<file path="src/rtl/alarm_pkg.sv">
// Shared constants for the multi-digit BCD alarm counter:
// digit width, alarm reset digit and 7-segment encoding.
package alarm_pkg;

    localparam int DIGIT_W = 4;
    localparam logic [DIGIT_W-1:0] ALARM_RST_DIGIT = 4'd9;

    // Segment order is {g,f,e,d,c,b,a}, active-high.
    function automatic logic [6:0] seg7(input logic [DIGIT_W-1:0] d);
        logic [6:0] s;
        case (d)
            4'd0:    s = 7'b0111111;
            4'd1:    s = 7'b0000110;
            4'd2:    s = 7'b1011011;
            4'd3:    s = 7'b1001111;
            4'd4:    s = 7'b1100110;
            4'd5:    s = 7'b1101101;
            4'd6:    s = 7'b1111101;
            4'd7:    s = 7'b0000111;
            4'd8:    s = 7'b1111111;
            4'd9:    s = 7'b1101111;
            default: s = 7'b0000000;
        endcase
        return s;
    endfunction

endpackage

</file>
<file path="src/rtl/bcd_digit.sv">
// One BCD digit of the up/down counter with ripple carry/borrow.
// co is combinational so the chain settles within one clock.
module bcd_digit
    import alarm_pkg::*;
(
    input  logic               clk,
    input  logic               rst_n,
    input  logic               clr,
    input  logic               ci,
    input  logic               up,
    output logic [DIGIT_W-1:0] q,
    output logic               co
);

    logic [DIGIT_W-1:0] nxt;

    always_comb begin
        nxt = q;
        if (up)
            nxt = (q >= 4'd9) ? 4'd0 : q + 4'd1;
        else
            nxt = (q == 4'd0) ? 4'd9 : q - 4'd1;
    end

    assign co = ci & (up ? (q == 4'd9) : (q == 4'd0));

    always_ff @(posedge clk or negedge rst_n) begin
        if (!rst_n)
            q <= '0;
        else if (clr)
            q <= '0;
        else if (ci)
            q <= nxt;
    end

endmodule

</file>
<file path="src/rtl/alarm_multidigit.sv">
// Multi-digit BCD up/down counter with latched alarm output
// and a multiplexed 7-segment display driver.
module alarm_multidigit
    import alarm_pkg::*;
#(
    parameter int NDIGITS  = 4,
    parameter int TICK_DIV = 2500000,
    parameter int SCAN_DIV = 4000
) (
    input  logic                       clk,
    input  logic                       rst_n,
    input  logic                       en,
    input  logic                       up,
    input  logic                       alarm_ld,
    input  logic [DIGIT_W*NDIGITS-1:0] alarm_val,
    input  logic                       alarm_ack,
    output logic                       sp,
    output logic [DIGIT_W*NDIGITS-1:0] count,
    output logic [6:0]                 o,
    output logic [NDIGITS-1:0]         com
);

    localparam int PW = $clog2(TICK_DIV);
    localparam int SW = $clog2(SCAN_DIV);
    localparam int IW = (NDIGITS > 1) ? $clog2(NDIGITS) : 1;

    logic [PW-1:0]              pre;
    logic                       step;
    logic [NDIGITS:0]           cy;
    logic                       wrap_unused;
    logic [DIGIT_W*NDIGITS-1:0] alarm_q;
    logic                       match;
    logic                       match_q;
    logic                       hit;
    logic [SW-1:0]              sc;
    logic                       adv;
    logic [IW-1:0]              idx;
    logic [DIGIT_W-1:0]         cur_d;

    assign step = en && (pre == PW'(TICK_DIV - 1));

    always_ff @(posedge clk or negedge rst_n) begin
        if (!rst_n)
            pre <= '0;
        else if (!en || step)
            pre <= '0;
        else
            pre <= pre + 1'b1;
    end

    assign cy[0]       = step;
    assign wrap_unused = cy[NDIGITS];

    for (genvar gi = 0; gi < NDIGITS; gi++) begin : g_dig
        bcd_digit u_dig (
            .clk   (clk),
            .rst_n (rst_n),
            .clr   (!en),
            .ci    (cy[gi]),
            .up    (up),
            .q     (count[DIGIT_W*gi +: DIGIT_W]),
            .co    (cy[gi+1])
        );
    end

    always_ff @(posedge clk or negedge rst_n) begin
        if (!rst_n)
            alarm_q <= {NDIGITS{ALARM_RST_DIGIT}};
        else if (alarm_ld)
            alarm_q <= alarm_val;
    end

    // Only the rising edge of a match sets sp, so a held match
    // cannot re-arm the alarm after it has been acknowledged.
    assign match = en && (count == alarm_q);
    assign hit   = match && !match_q;

    always_ff @(posedge clk or negedge rst_n) begin
        if (!rst_n) begin
            match_q <= 1'b0;
            sp      <= 1'b0;
        end else begin
            match_q <= match;
            if (!en)
                sp <= 1'b0;
            else if (hit)
                sp <= 1'b1;
            else if (alarm_ack)
                sp <= 1'b0;
        end
    end

    assign adv = (sc == SW'(SCAN_DIV - 1));

    always_comb begin
        cur_d = '0;
        for (int i = 0; i < NDIGITS; i++)
            if (idx == IW'(i))
                cur_d = count[DIGIT_W*i +: DIGIT_W];
    end

    always_ff @(posedge clk or negedge rst_n) begin
        if (!rst_n) begin
            sc  <= '0;
            idx <= '0;
            o   <= '0;
            com <= '0;
        end else if (adv) begin
            sc  <= '0;
            idx <= (idx == IW'(NDIGITS - 1)) ? '0 : idx + 1'b1;
            o   <= seg7(cur_d);
            com <= NDIGITS'(1) << idx;
        end else begin
            sc  <= sc + 1'b1;
        end
    end

endmodule
</file>
<file path="config.mk">
export PLATFORM = asap7
export DESIGN_NAME = alarm_multidigit
export DESIGN_NICKNAME = d
export VERILOG_FILES = /design/src/rtl/alarm_pkg.sv /design/src/rtl/bcd_digit.sv /design/src/rtl/alarm_multidigit.sv
export SDC_FILE = /design/constraint.sdc
export NUM_CORES = 1
export LEC_CHECK = 0
export BUFFER_PORTS_ARGS = -buffer_cell BUFx2_ASAP7_75t_R
export CORE_AREA = 1 1 12.1 12.3
export CORNER = TC
export CTS_CLUSTER_DIAMETER = 50
export CTS_CLUSTER_SIZE = 12
export DETAILED_ROUTE_END_ITERATION = 7
export DIE_AREA = 0 0 13.1 13.3
export GPL_TIMING_DRIVEN = 0
export PLACE_DENSITY = 0.78
export SLEW_MARGIN = 20
export SYNTH_ARGS = -nofsm -noshare
export SYNTH_HDL_FRONTEND = slang
export SYNTH_SLANG_ARGS = --single-unit
</file>
<file path="constraint.sdc">
# times in ps, capacitances in fF
create_clock -name clk -period 450 [get_ports clk]
set_input_delay 90 -clock clk [delete_from_list [all_inputs] [get_ports clk]]
set_output_delay 90 -clock clk [all_outputs]
set_load 1 [all_outputs]
</file>
==> results of run 1 <==
## cell type report
| cell class | instances | share of cell area [%] |
|---|---|---|
| multi-input combinational | 350 | 43.7 |
| sequential | 81 | 36.7 |
| timing repair buffer | 51 | 5.06 |
| tie | 81 | 4.24 |
| tap | 82 | 2.86 |
| buffer | 32 | 2.81 |
| inverter | 51 | 2.67 |
| clock buffer | 11 | 1.55 |
| clock inverter | 4 | 0.384 |
## layer usage
layer	vias to the layer above	GRT usage, %
M7	-	0
M6	0	0
M5	0	3.10
M4	34	3.22
M3	297	20.7
M2	2872	22.9
M1	1979	-
## worst min-delay path by stage
stage	from	end	slack (ps)	depth (start not counted)
CTS	rst_n	sc[2]	30	1
finish	rst_n	sc[2]	28	1
global route	rst_n	sc[1]	27	1
detailed placement	sc[0]	sc[0]	56	0
global placement	sc[0]	sc[0]	55	0
floorplan	sc[0]	sc[0]	53	0
## stage by stage
step / hold slack [ps] / total power [mW] / utilization, % / instances / setup slack [ps]
finish: 27.6 / 0.306 / 68.2 / 743 / 51.2
detailed placement: 55.8 / 0.180 / 66.9 / 728 / 61.0
floorplan: 53.4 / 0.167 / - / 595 / 78.3
global route: 27.0 / 0.317 / 68.2 / 743 / 44.4
CTS: 29.7 / 0.307 / 68.2 / 743 / 55.7
global placement: 54.6 / 0.177 / 66.4 / 726 / 65.6
## worst max-delay path, stage by stage (launching register included)
cell and delay, ps:
DFFASRHQNx1 83, OR5x1 70, OR5x1 53, BUFx3 27
OR3x1 43, OR3x1 45, XOR2x2 40, AND2x4 18
## cell families (layout without fill, tap and decap cells)
group	Yosys count	count (layout)	share of synthesized area (%)
xor gates and xnor gates	28	28	6.25
other	1	81	0.0608
DFF	81	81	42.7
AOI/OAI and AO/OA	120	120	18.8
and+or+nand+nor	202	202	25.8
buffers and inverters	83	149	6.37
## sequential cells by signal, summed over array words and instances (netlist names)
name           cells
idx                2
o                  7
sp                 1
com                4
alarm_q           16
g_dig.u_dig.q     16
match_q            1
pre               22
sc                12
## report_power, final
group / switching [mW] / leakage [nW] / internal (mW)
logic: 0.0213 / 51.0 / 0.0167
registers: 0.00468 / 12.2 / 0.133
clock network: 0.0734 / 1.98 / 0.0566
total: 0.0994 / 65.1 / 0.206
## cells in the final DEF (no fill, tap or decap), drive strengths merged
cell | Yosys | routed
DFFASRHQN | 81 | 81
OA22 | 2 | 2
AND3 | 42 | 42
NOR2 | 33 | 33
AOI221 | 2 | 2
AO32 | 2 | 2
OR2 | 12 | 12
AO221 | 3 | 3
OA222 | 1 | 1
BUF | 32 | 94
OAI22 | 1 | 1
INV | 51 | 55
NAND3 | 2 | 2
AND5 | 3 | 3
AO21 | 40 | 40
AOI21 | 3 | 3
AND4 | 10 | 10
AND2 | 15 | 15
NAND2 | 39 | 39
XOR2 | 9 | 9
OR5 | 5 | 5
AO211 | 2 | 2
NOR3 | 2 | 2
AO22 | 5 | 5
OR4 | 10 | 10
OA211 | 22 | 22
OA21 | 18 | 18
XNOR2 | 19 | 19
AOI211 | 3 | 3
OAI21 | 14 | 14
AOI22 | 2 | 2
TIEHI | 1 | 81
OR3 | 29 | 29
==> impl_metrics.csv, run 1 <==
group,metric,value,unit
critical_path,startpoint_type,"register",
sta,tns,0,ps
floorplan,io_pins,50,
synth,synth_top_area_share,42.7,%
critical_path,startpoint,"pre[0]",
route,wl_m2,470,um
floorplan,start_util,58.7,%
cells_and_area,regArea,30.7,um^2
min_path,hold_path.class,"primary input to async pin",
route,drcViolationCount,0,
cells_and_area,area_delta_synth_final,16.3,%
synth,synth.area.top_cells,"DFFASRHQNx1, AND3x1, AO21x1, NAND2x1, XNOR2x2",
sta,hold_viol,0,
critical_path,crit_path_end,"pre[20]",
synth,syn_inst,515,
clock_network,postCtsSetupBuffers,0,
floorplan,die_h,13.3,um
critical_path,cp_data_arrival_time,448,ps
global_routing,grt_overflow,0,
synth,syn_avg_cell_area,0.140,um^2
sta,clock_skew,4.88,ps
clock_network,hold_buffers,0,
critical_path,cp_max_fo,8,
cells_and_area,multiInputGateArea,36.6,um^2
clock_network,postCtsResizedCells,0,
sta,slew_viol_final,0,
power,leakage,65.1,nW
route,route.m4.wl,142,um
sta,fin_crit_sh,88.6,%
power,peakVddDrop,0.00260,V
global_routing,groute.usage.overall,10.1,%
clock_network,cts_buffers,9,
floorplan,die_area,174,um^2
placed_design,placedInstanceArea,82.0,um^2
route,firstDrtPassIters,4,
clock_network,cts_buffer_depth,2,
critical_path,ff2ff_setup_slack,51,ps
placed_design,gp_congestion,0.577,
route,wl_m3,719,um
critical_path,worstSetupPathType,"register to register",
route,highest_layer,"M5",
route,via_per_inst,6.97,
clock_network,htree_levels,3,
synth,synth_seq_area_share,42.7,%
job,maxCapViolCount,0,
synth,synth_top_area_cell,"DFFASRHQNx1",
route,antenna_left,0,
floorplan,die_w,13.1,um
synth,synthesis.area,71.9,um^2
clock_network,cts_sinks,81,
critical_path,r2r-end,"pre[20]",
sta,tightest_slew,96.2,ps
sta,rsz0062_at_grt,"false",
route,wl,1.37,mm
clock_network,tritoncts,"built",
floorplan,core.rowCount,41,
sta,fin_crit,399,ps
route,drtIter0Drc,128,
clock_network,cts_root_buf,"BUFx4",
critical_path,r2r_cells,7,
sta,max_slew_margin,69.9,%
clock_network,worstSkewPairLatency,66,ps
synth,synthTopCellsByCount,"DFFASRHQNx1, INVx1, AND3x1",
synth,synthFlopType,"DFFASRHQNx1",
sta,setup_viol,0,
route,wl_per_cell,1.84,um
placed_design,dpl.hpwl,1.06,mm
cells_and_area,design_area,83.6,um^2
critical_path,reg2reg_from,"pre[0]",
global_routing,grt_pass1_vias,4803,
placed_design,io_buffers,49,
cells_and_area,drive_above_1_share,30.1,%
cells_and_area,fill_cells,639,
run_status,status,"complete, no violations",
clock_network,clkTransAtPathRegs,25,ps
route,vias,5182,
synth,synthArstFlopShare,100,%
global_routing,grt_pass1_wl,2.29,mm
cells_and_area,final_nets,679,
critical_path,worstPathRequired,499,ps
synth,yosysWarnings,1,
power,cellPowerDensity,3650,nW/um^2
synth,synth_seq_cells,81,
synth,yosysMostFrequentCell,"DFFASRHQNx1",
sta,fmax,2510,MHz
global_routing,grt_max_degree,33,
floorplan,core,123,um^2
synth,ys_types,36,
critical_path,worstSetupEndpointType,"register",
cells_and_area,antenna_cells,0,
No activity file was read; power rests on OpenSTA's default activity.
==> run 2, diff against run 1 <==
--- a/config.mk
+++ b/config.mk
@@ -6,13 +6,14 @@
 export NUM_CORES = 1
 export LEC_CHECK = 0
 export BUFFER_PORTS_ARGS = -buffer_cell BUFx2_ASAP7_75t_R
+export CAP_MARGIN = 20
 export CORE_AREA = 1 1 12.1 12.3
 export CORNER = TC
 export CTS_CLUSTER_DIAMETER = 50
 export CTS_CLUSTER_SIZE = 12
 export DETAILED_ROUTE_END_ITERATION = 7
 export DIE_AREA = 0 0 13.1 13.3
-export GPL_TIMING_DRIVEN = 0
+export GPL_TIMING_DRIVEN = 1
 export PLACE_DENSITY = 0.78
 export SLEW_MARGIN = 20
 export SYNTH_ARGS = -nofsm -noshare
==> constraint.sdc (replaced) <==
# times in ps, capacitances in fF
create_clock -name clk -period 450 [get_ports clk]
set_input_delay 90 -clock clk [delete_from_list [all_inputs] [get_ports clk]]
set_output_delay 90 -clock clk [all_outputs]
set_load 5 [all_outputs]
==> run 2 against run 1 <==
Clock-buffer cell count is 4 higher. Wire length is 4.0% lower. Largest power group is now clock. Worst hold slack better by 15 ps. Clock power is 6% higher. Critical path depth is 1 lower. Sequential power hardly changed. Register-to-register slack worse by 2 ps.
==> impl_metrics.csv, run 2 (synthesis results as in run 1) <==
group,metric,value,unit
run_status,status,"complete, no violations",
critical_path,crit_path_end,"pre[20]",
critical_path,crit_cells,6,
sta,fin_crit,401,ps
floorplan,start_util,58.7,%
sta,fmax,2490,MHz
critical_path,r2r-end,"pre[20]",
cells_and_area,antenna_cells,0,
sta,setup_viol,0,
route,wl,1.31,mm
route,firstDrtPassIters,4,
clock_network,htree_levels,3,
placed_design,gp_congestion,0.573,
sta,max_slew_margin,56.4,%
route,drcViolationCount,0,
route,antenna_left,0,
sta,tightest_slew,139,ps
cells_and_area,area_delta_synth_final,13.1,%
placed_design,pre_cts_slack,59.2,ps
global_routing,grt_pass1_wl,2.15,mm
global_routing,groute.usage.overall,9.47,%
global_routing,grt_overflow,0,
floorplan,die_h,13.3,um
floorplan,io_pins,50,
power,peakVddDrop,0.00280,V
floorplan,die_w,13.1,um
critical_path,cp_max_fo,8,
route,via_per_inst,7.06,
cells_and_area,largest_reg_flops,22,
critical_path,cp_data_arrival_time,448,ps
global_routing,grt_pass1_vias,4663,
sta,setup_ws,49.2,ps
floorplan,core,123,um^2
critical_path,startpoint_type,"register",
route,drtIter0Drc,175,
clock_network,cts_sinks,81,
clock_network,clkTransAtPathRegs,24,ps
clock_network,worstSkewPairLatency,64,ps
power,cellPowerDensity,3830,nW/um^2
sta,fin_crit_sh,89.1,%
critical_path,path_buf_inv,0,
critical_path,crit_path_max_incr_delay,81,ps
critical_path,reg2reg_from,"pre[0]",
clock_network,cts_buffers,9,
cells_and_area,layout_common_cells,"DFFASRHQNx1, TIEHIx1, BUFx2",
floorplan,die_area,174,um^2
critical_path,r2r_cells,6,
critical_path,worstPathRequired,497,ps
global_routing,grt_max_degree,57,
route,wl_per_cell,1.83,um
floorplan,core.rowCount,41,
job,maxCapViolCount,0,
sta,tns,0,ps
min_path,hold_path.class,"primary input to register",
route,vias,5051,
placed_design,io_buffers,49,
critical_path,cp_top_family,"simple AND/OR/NAND/NOR gates",
sta,clock_skew,4.09,ps
sta,slew_viol_final,0,
clock_network,cts_buffer_depth,2,
critical_path,ff2ff_setup_slack,49,ps
clock_network,postCtsSetupBuffers,0,
power,leakage,61.2,nW
sta,rsz0062_at_grt,"false",
critical_path,worstSetupPathType,"register to register",
cells_and_area,reg_top3,"pre x22, alarm_q x16, g_dig.u_dig.q x16",
clock_network,hold_buffers,0,
sta,hold_viol,0,
placed_design,dpl.hpwl,979,um
critical_path,worstPathCellList,"OR5x1 -> OR5x1 -> OR3x1 -> OR3x1 -> XOR2x2 -> AND2x4",
critical_path,startpoint,"pre[0]",
clock_network,cts_root_buf,"BUFx4",
cells_and_area,final_nets,650,
clock_network,postCtsResizedCells,0,
clock_network,tritoncts,"built",
critical_path,worstSetupEndpointType,"register",
cells_and_area,top_register,"pre",
cells_and_area,drive_above_1_share,27.0,%
critical_path,cp_slowest_cell,"DFFASRHQNx1",
run 2: cell types whose count changed in the layout (fill, tap and decap cells not counted), sizes merged:
cell | before | now
BUF | 94 | 69
INV | 55 | 52
run 2: stage by stage:
step	hold WS [ps]	util, %	cells	total power, mW	cell area (um^2)
6_report	42.2	66.3	715	0.311	81.3
3_3_place_gp	55.0	64.9	699	0.176	79.5
5_1_grt	37.2	66.3	715	0.322	81.3
2_1_floorplan	53.4	-	595	0.167	75.4
3_5_place_dp	56.5	64.9	699	0.177	79.5
4_1_cts	40.1	66.3	715	0.312	81.3
run 2: power by group:
| group | switching [mW] | total, mW | internal, mW |
|---|---|---|---|
| Sequential | 0.00448 | 0.137 | 0.133 |
| Clock | 0.0688 | 0.138 | 0.0692 |
| Combinational | 0.0207 | 0.0356 | 0.0148 |
| Total | 0.0941 | 0.311 | 0.217 |
run 2: layout make-up:
| type | count | area, um^2 |
|---|---|---|
| fill | 661 | 41.2 |
| multi-input combinational | 350 | 36.6 |
| tap | 82 | 2.39 |
| timing repair buffer | 54 | 4.07 |
| sequential | 81 | 30.7 |
| tie | 81 | 3.54 |
| inverter | 51 | 2.23 |
| clock inverter | 1 | 0.0729 |
| clock buffer | 15 | 1.72 |
run 2: worst min-delay path by stage:
stage / start / to / slack, ps / cells past startpoint
final: alarm_val[2] / alarm_q[2] / 42 / 2
after global placement: sc[0] / sc[0] / 55 / 0
after CTS: alarm_val[2] / alarm_q[2] / 40 / 2
after floorplan: sc[0] / sc[0] / 53 / 0
after detailed placement: sc[0] / sc[0] / 57 / 0
after global routing: alarm_val[2] / alarm_q[2] / 37 / 2
run 2: routing by layer:
layer | track usage [%] | wire [um]
M3 | 19.6 | 683
M5 | 3.13 | 33
M4 | 3.15 | 137
M2 | 20.7 | 458
M6 | 0 | 0
M7 | 0 | 0
==> run 3, diff against run 2 <==
==> constraint.sdc (replaced) <==
# times in ps, capacitances in fF
create_clock -name clk -period 410 [get_ports clk]
set_input_delay 82 -clock clk [delete_from_list [all_inputs] [get_ports clk]]
set_output_delay 82 -clock clk [all_outputs]
set_load 5 [all_outputs]
==> run 3 against run 2 <==
Register-to-register slack got worse by 11 ps. Clock skew about the same. Sequential power increased by 9%. Critical endpoint is now pre[16]. Clock-buffer cell count decreased by 4.
==> impl_metrics.csv, run 3 (synthesis results as in run 1) <==
group,metric,value,unit
clock_network,hold_buffers,0,
route,wl,1.34,mm
clock_network,postCtsSetupBuffers,0,
clock_network,worstSkewPairLatency,65,ps
route,vias,5178,
global_routing,grt_overflow,0,
global_routing,groute.usage.overall,9.70,%
route,firstDrtPassIters,4,
min_path,hold_path_depth,2,
sta,holdWs,33.3,ps
clock_network,cts_sinks,81,
floorplan,core,123,um^2
run_status,status,"complete, no violations",
placed_design,gp_congestion,0.596,
clock_network,cts_root_buf,"BUFx4",
cells_and_area,final_nets,661,
floorplan,core.rowCount,41,
route,drcViolationCount,0,
floorplan,die_h,13.3,um
sta,fin_crit_sh,90.7,%
power,cellPowerDensity,3980,nW/um^2
floorplan,io_pins,50,
power,seq_power_share,46.0,%
floorplan,die_w,13.1,um
power,leakage,62.7,nW
clock_network,tritoncts,"built",
power,swShare,33.2,%
sta,max_slew_margin,42.5,%
global_routing,grt_max_degree,36,
sta,fmax,2690,MHz
floorplan,die_area,174,um^2
critical_path,ff2ff_setup_slack,38,ps
sta,tightest_slew,184,ps
cells_and_area,layout_common_cells,"DFFASRHQNx1, TIEHIx1, INVx1",
sta,hold_viol,0,
critical_path,worstSetupPathType,"register to register",
clock_network,cts_buffer_depth,2,
cells_and_area,top_register,"pre",
cells_and_area,antenna_cells,0,
min_path,hold_path.class,"primary input to register",
sta,setup_viol,0,
cells_and_area,final_core_util,67.0,%
sta,slew_viol_final,0,
route,wl_m2,481,um
sta,tns,0,ps
clock_network,cts_buffers,9,
critical_path,cp_max_fo,6,
route,wl_per_cell,1.84,um
route,antenna_left,0,
global_routing,grt_pass1_vias,4582,
clock_network,clkTransAtPathRegs,25,ps
min_path,holdPathEnd,"alarm_q[14]",
cells_and_area,fill_cells,652,
critical_path,worstPathRequired,458,ps
route,drtIter0Drc,106,
power,power_switching,0.109,mW
sta,rsz0062_at_grt,"false",
clock_network,postCtsResizedCells,0,
cells_and_area,reg_top3,"pre x22, alarm_q x16, g_dig.u_dig.q x16",
global_routing,grt_pass1_wl,2.18,mm
placed_design,io_buffers,49,
critical_path,cp_data_arrival_time,419,ps
job,maxCapViolCount,0,
power,internal-power,0.218,mW
power,combPwrFrac,12.6,%
placed_design,dp_cells,710,
critical_path,r2r-end,"pre[16]",
power,peakVddDrop,0.00248,V
clock_network,htree_levels,3,
critical_path,r2r_cells,7,
critical_path,startpoint_type,"register",
route,route.m4.wl,140,um
power,clkPwrFrac,41.4,%
sta,clock_skew,4.13,ps
critical_path,reg2reg_from,"pre[2]",
route,via_per_inst,7.13,
min_path,min_from,"alarm_val[14]",
cells_and_area,layout.cells.non_filler,726,
floorplan,start_util,58.7,%
route,wl_m3,684,um
sta,fin_crit,372,ps
cells_and_area,largest_reg_flops,22,
cells_and_area,drive_above_1_share,28.3,%
cells_and_area,area_delta_synth_final,14.1,%
critical_path,worstSetupEndpointType,"register",
placed_design,dpl.hpwl,997,um
run 3: changes by cell type in the layout (fill, tap and decap cells not counted):
| cell | before | now |
|---|---|---|
| INVx3 | 1 | 5 |
| BUFx3 | 4 | 14 |
| BUFx2 | 52 | 50 |
| BUFx6f | 1 | 2 |
| BUFx10 | 2 | 0 |
run 3: worst max path at each step:
stage / startpoint / to / slack (ps)
finish: pre[2] / pre[16] / 38
global route: pre[2] / pre[16] / 34
CTS: pre[2] / pre[16] / 41
detailed placement: pre[4] / pre[16] / 43
global placement: pre[2] / pre[16] / 52
floorplan: pre[0] / pre[20] / 38
run 3: power by group through the flow:
stage                     logic (mW)  clock network (mW)  registers, mW
after floorplan               0.0286                   0          0.155
after global placement        0.0404                   0          0.155
final                         0.0413               0.135          0.150
after CTS                     0.0411               0.137          0.150
after detailed placement      0.0410                   0          0.155
after global routing          0.0441               0.145          0.151
run 3: critical path: stages, from the launching register on:
cell and delay (ps):
DFFASRHQNx1 75, OR5x1 61, OR5x1 65, BUFx3 30, OR2x2 32, OR4x1 46, NAND2x1 14, OA211x2 29
run 3: final cells by class:
cell class              instances  area [um^2]  area share [%]
flip-flops and latches         81         30.7            37.4
multi-input cells             350         36.6            44.6
tie cells                      81         3.54            4.32
clock buffers                  11         1.17            1.42
well taps                      82         2.39            2.91
clock inverters                 5        0.365           0.444
repair buffers                 65         5.09            6.20
inverters                      51         2.23            2.72
run 3: layer usage:
layer / vias up / track usage (%) / share of wire, %
M7: - / 0 / 0
M6: 0 / 0 / 0
M5: 0 / 2.99 / 2.3
M4: 31 / 2.97 / 10
M3: 298 / 19.3 / 51
M2: 2905 / 22.6 / 36
M1: 1944 / - / -
run 3: stage by stage:
step,area (um^2),worst slack (ps),total power [mW]
finish,82.1,38.3,0.327
global route,82.1,34.4,0.339
CTS,82.1,40.9,0.329
detailed placement,80.5,42.9,0.196
global placement,80.5,52.0,0.195
floorplan,75.4,38.3,0.183
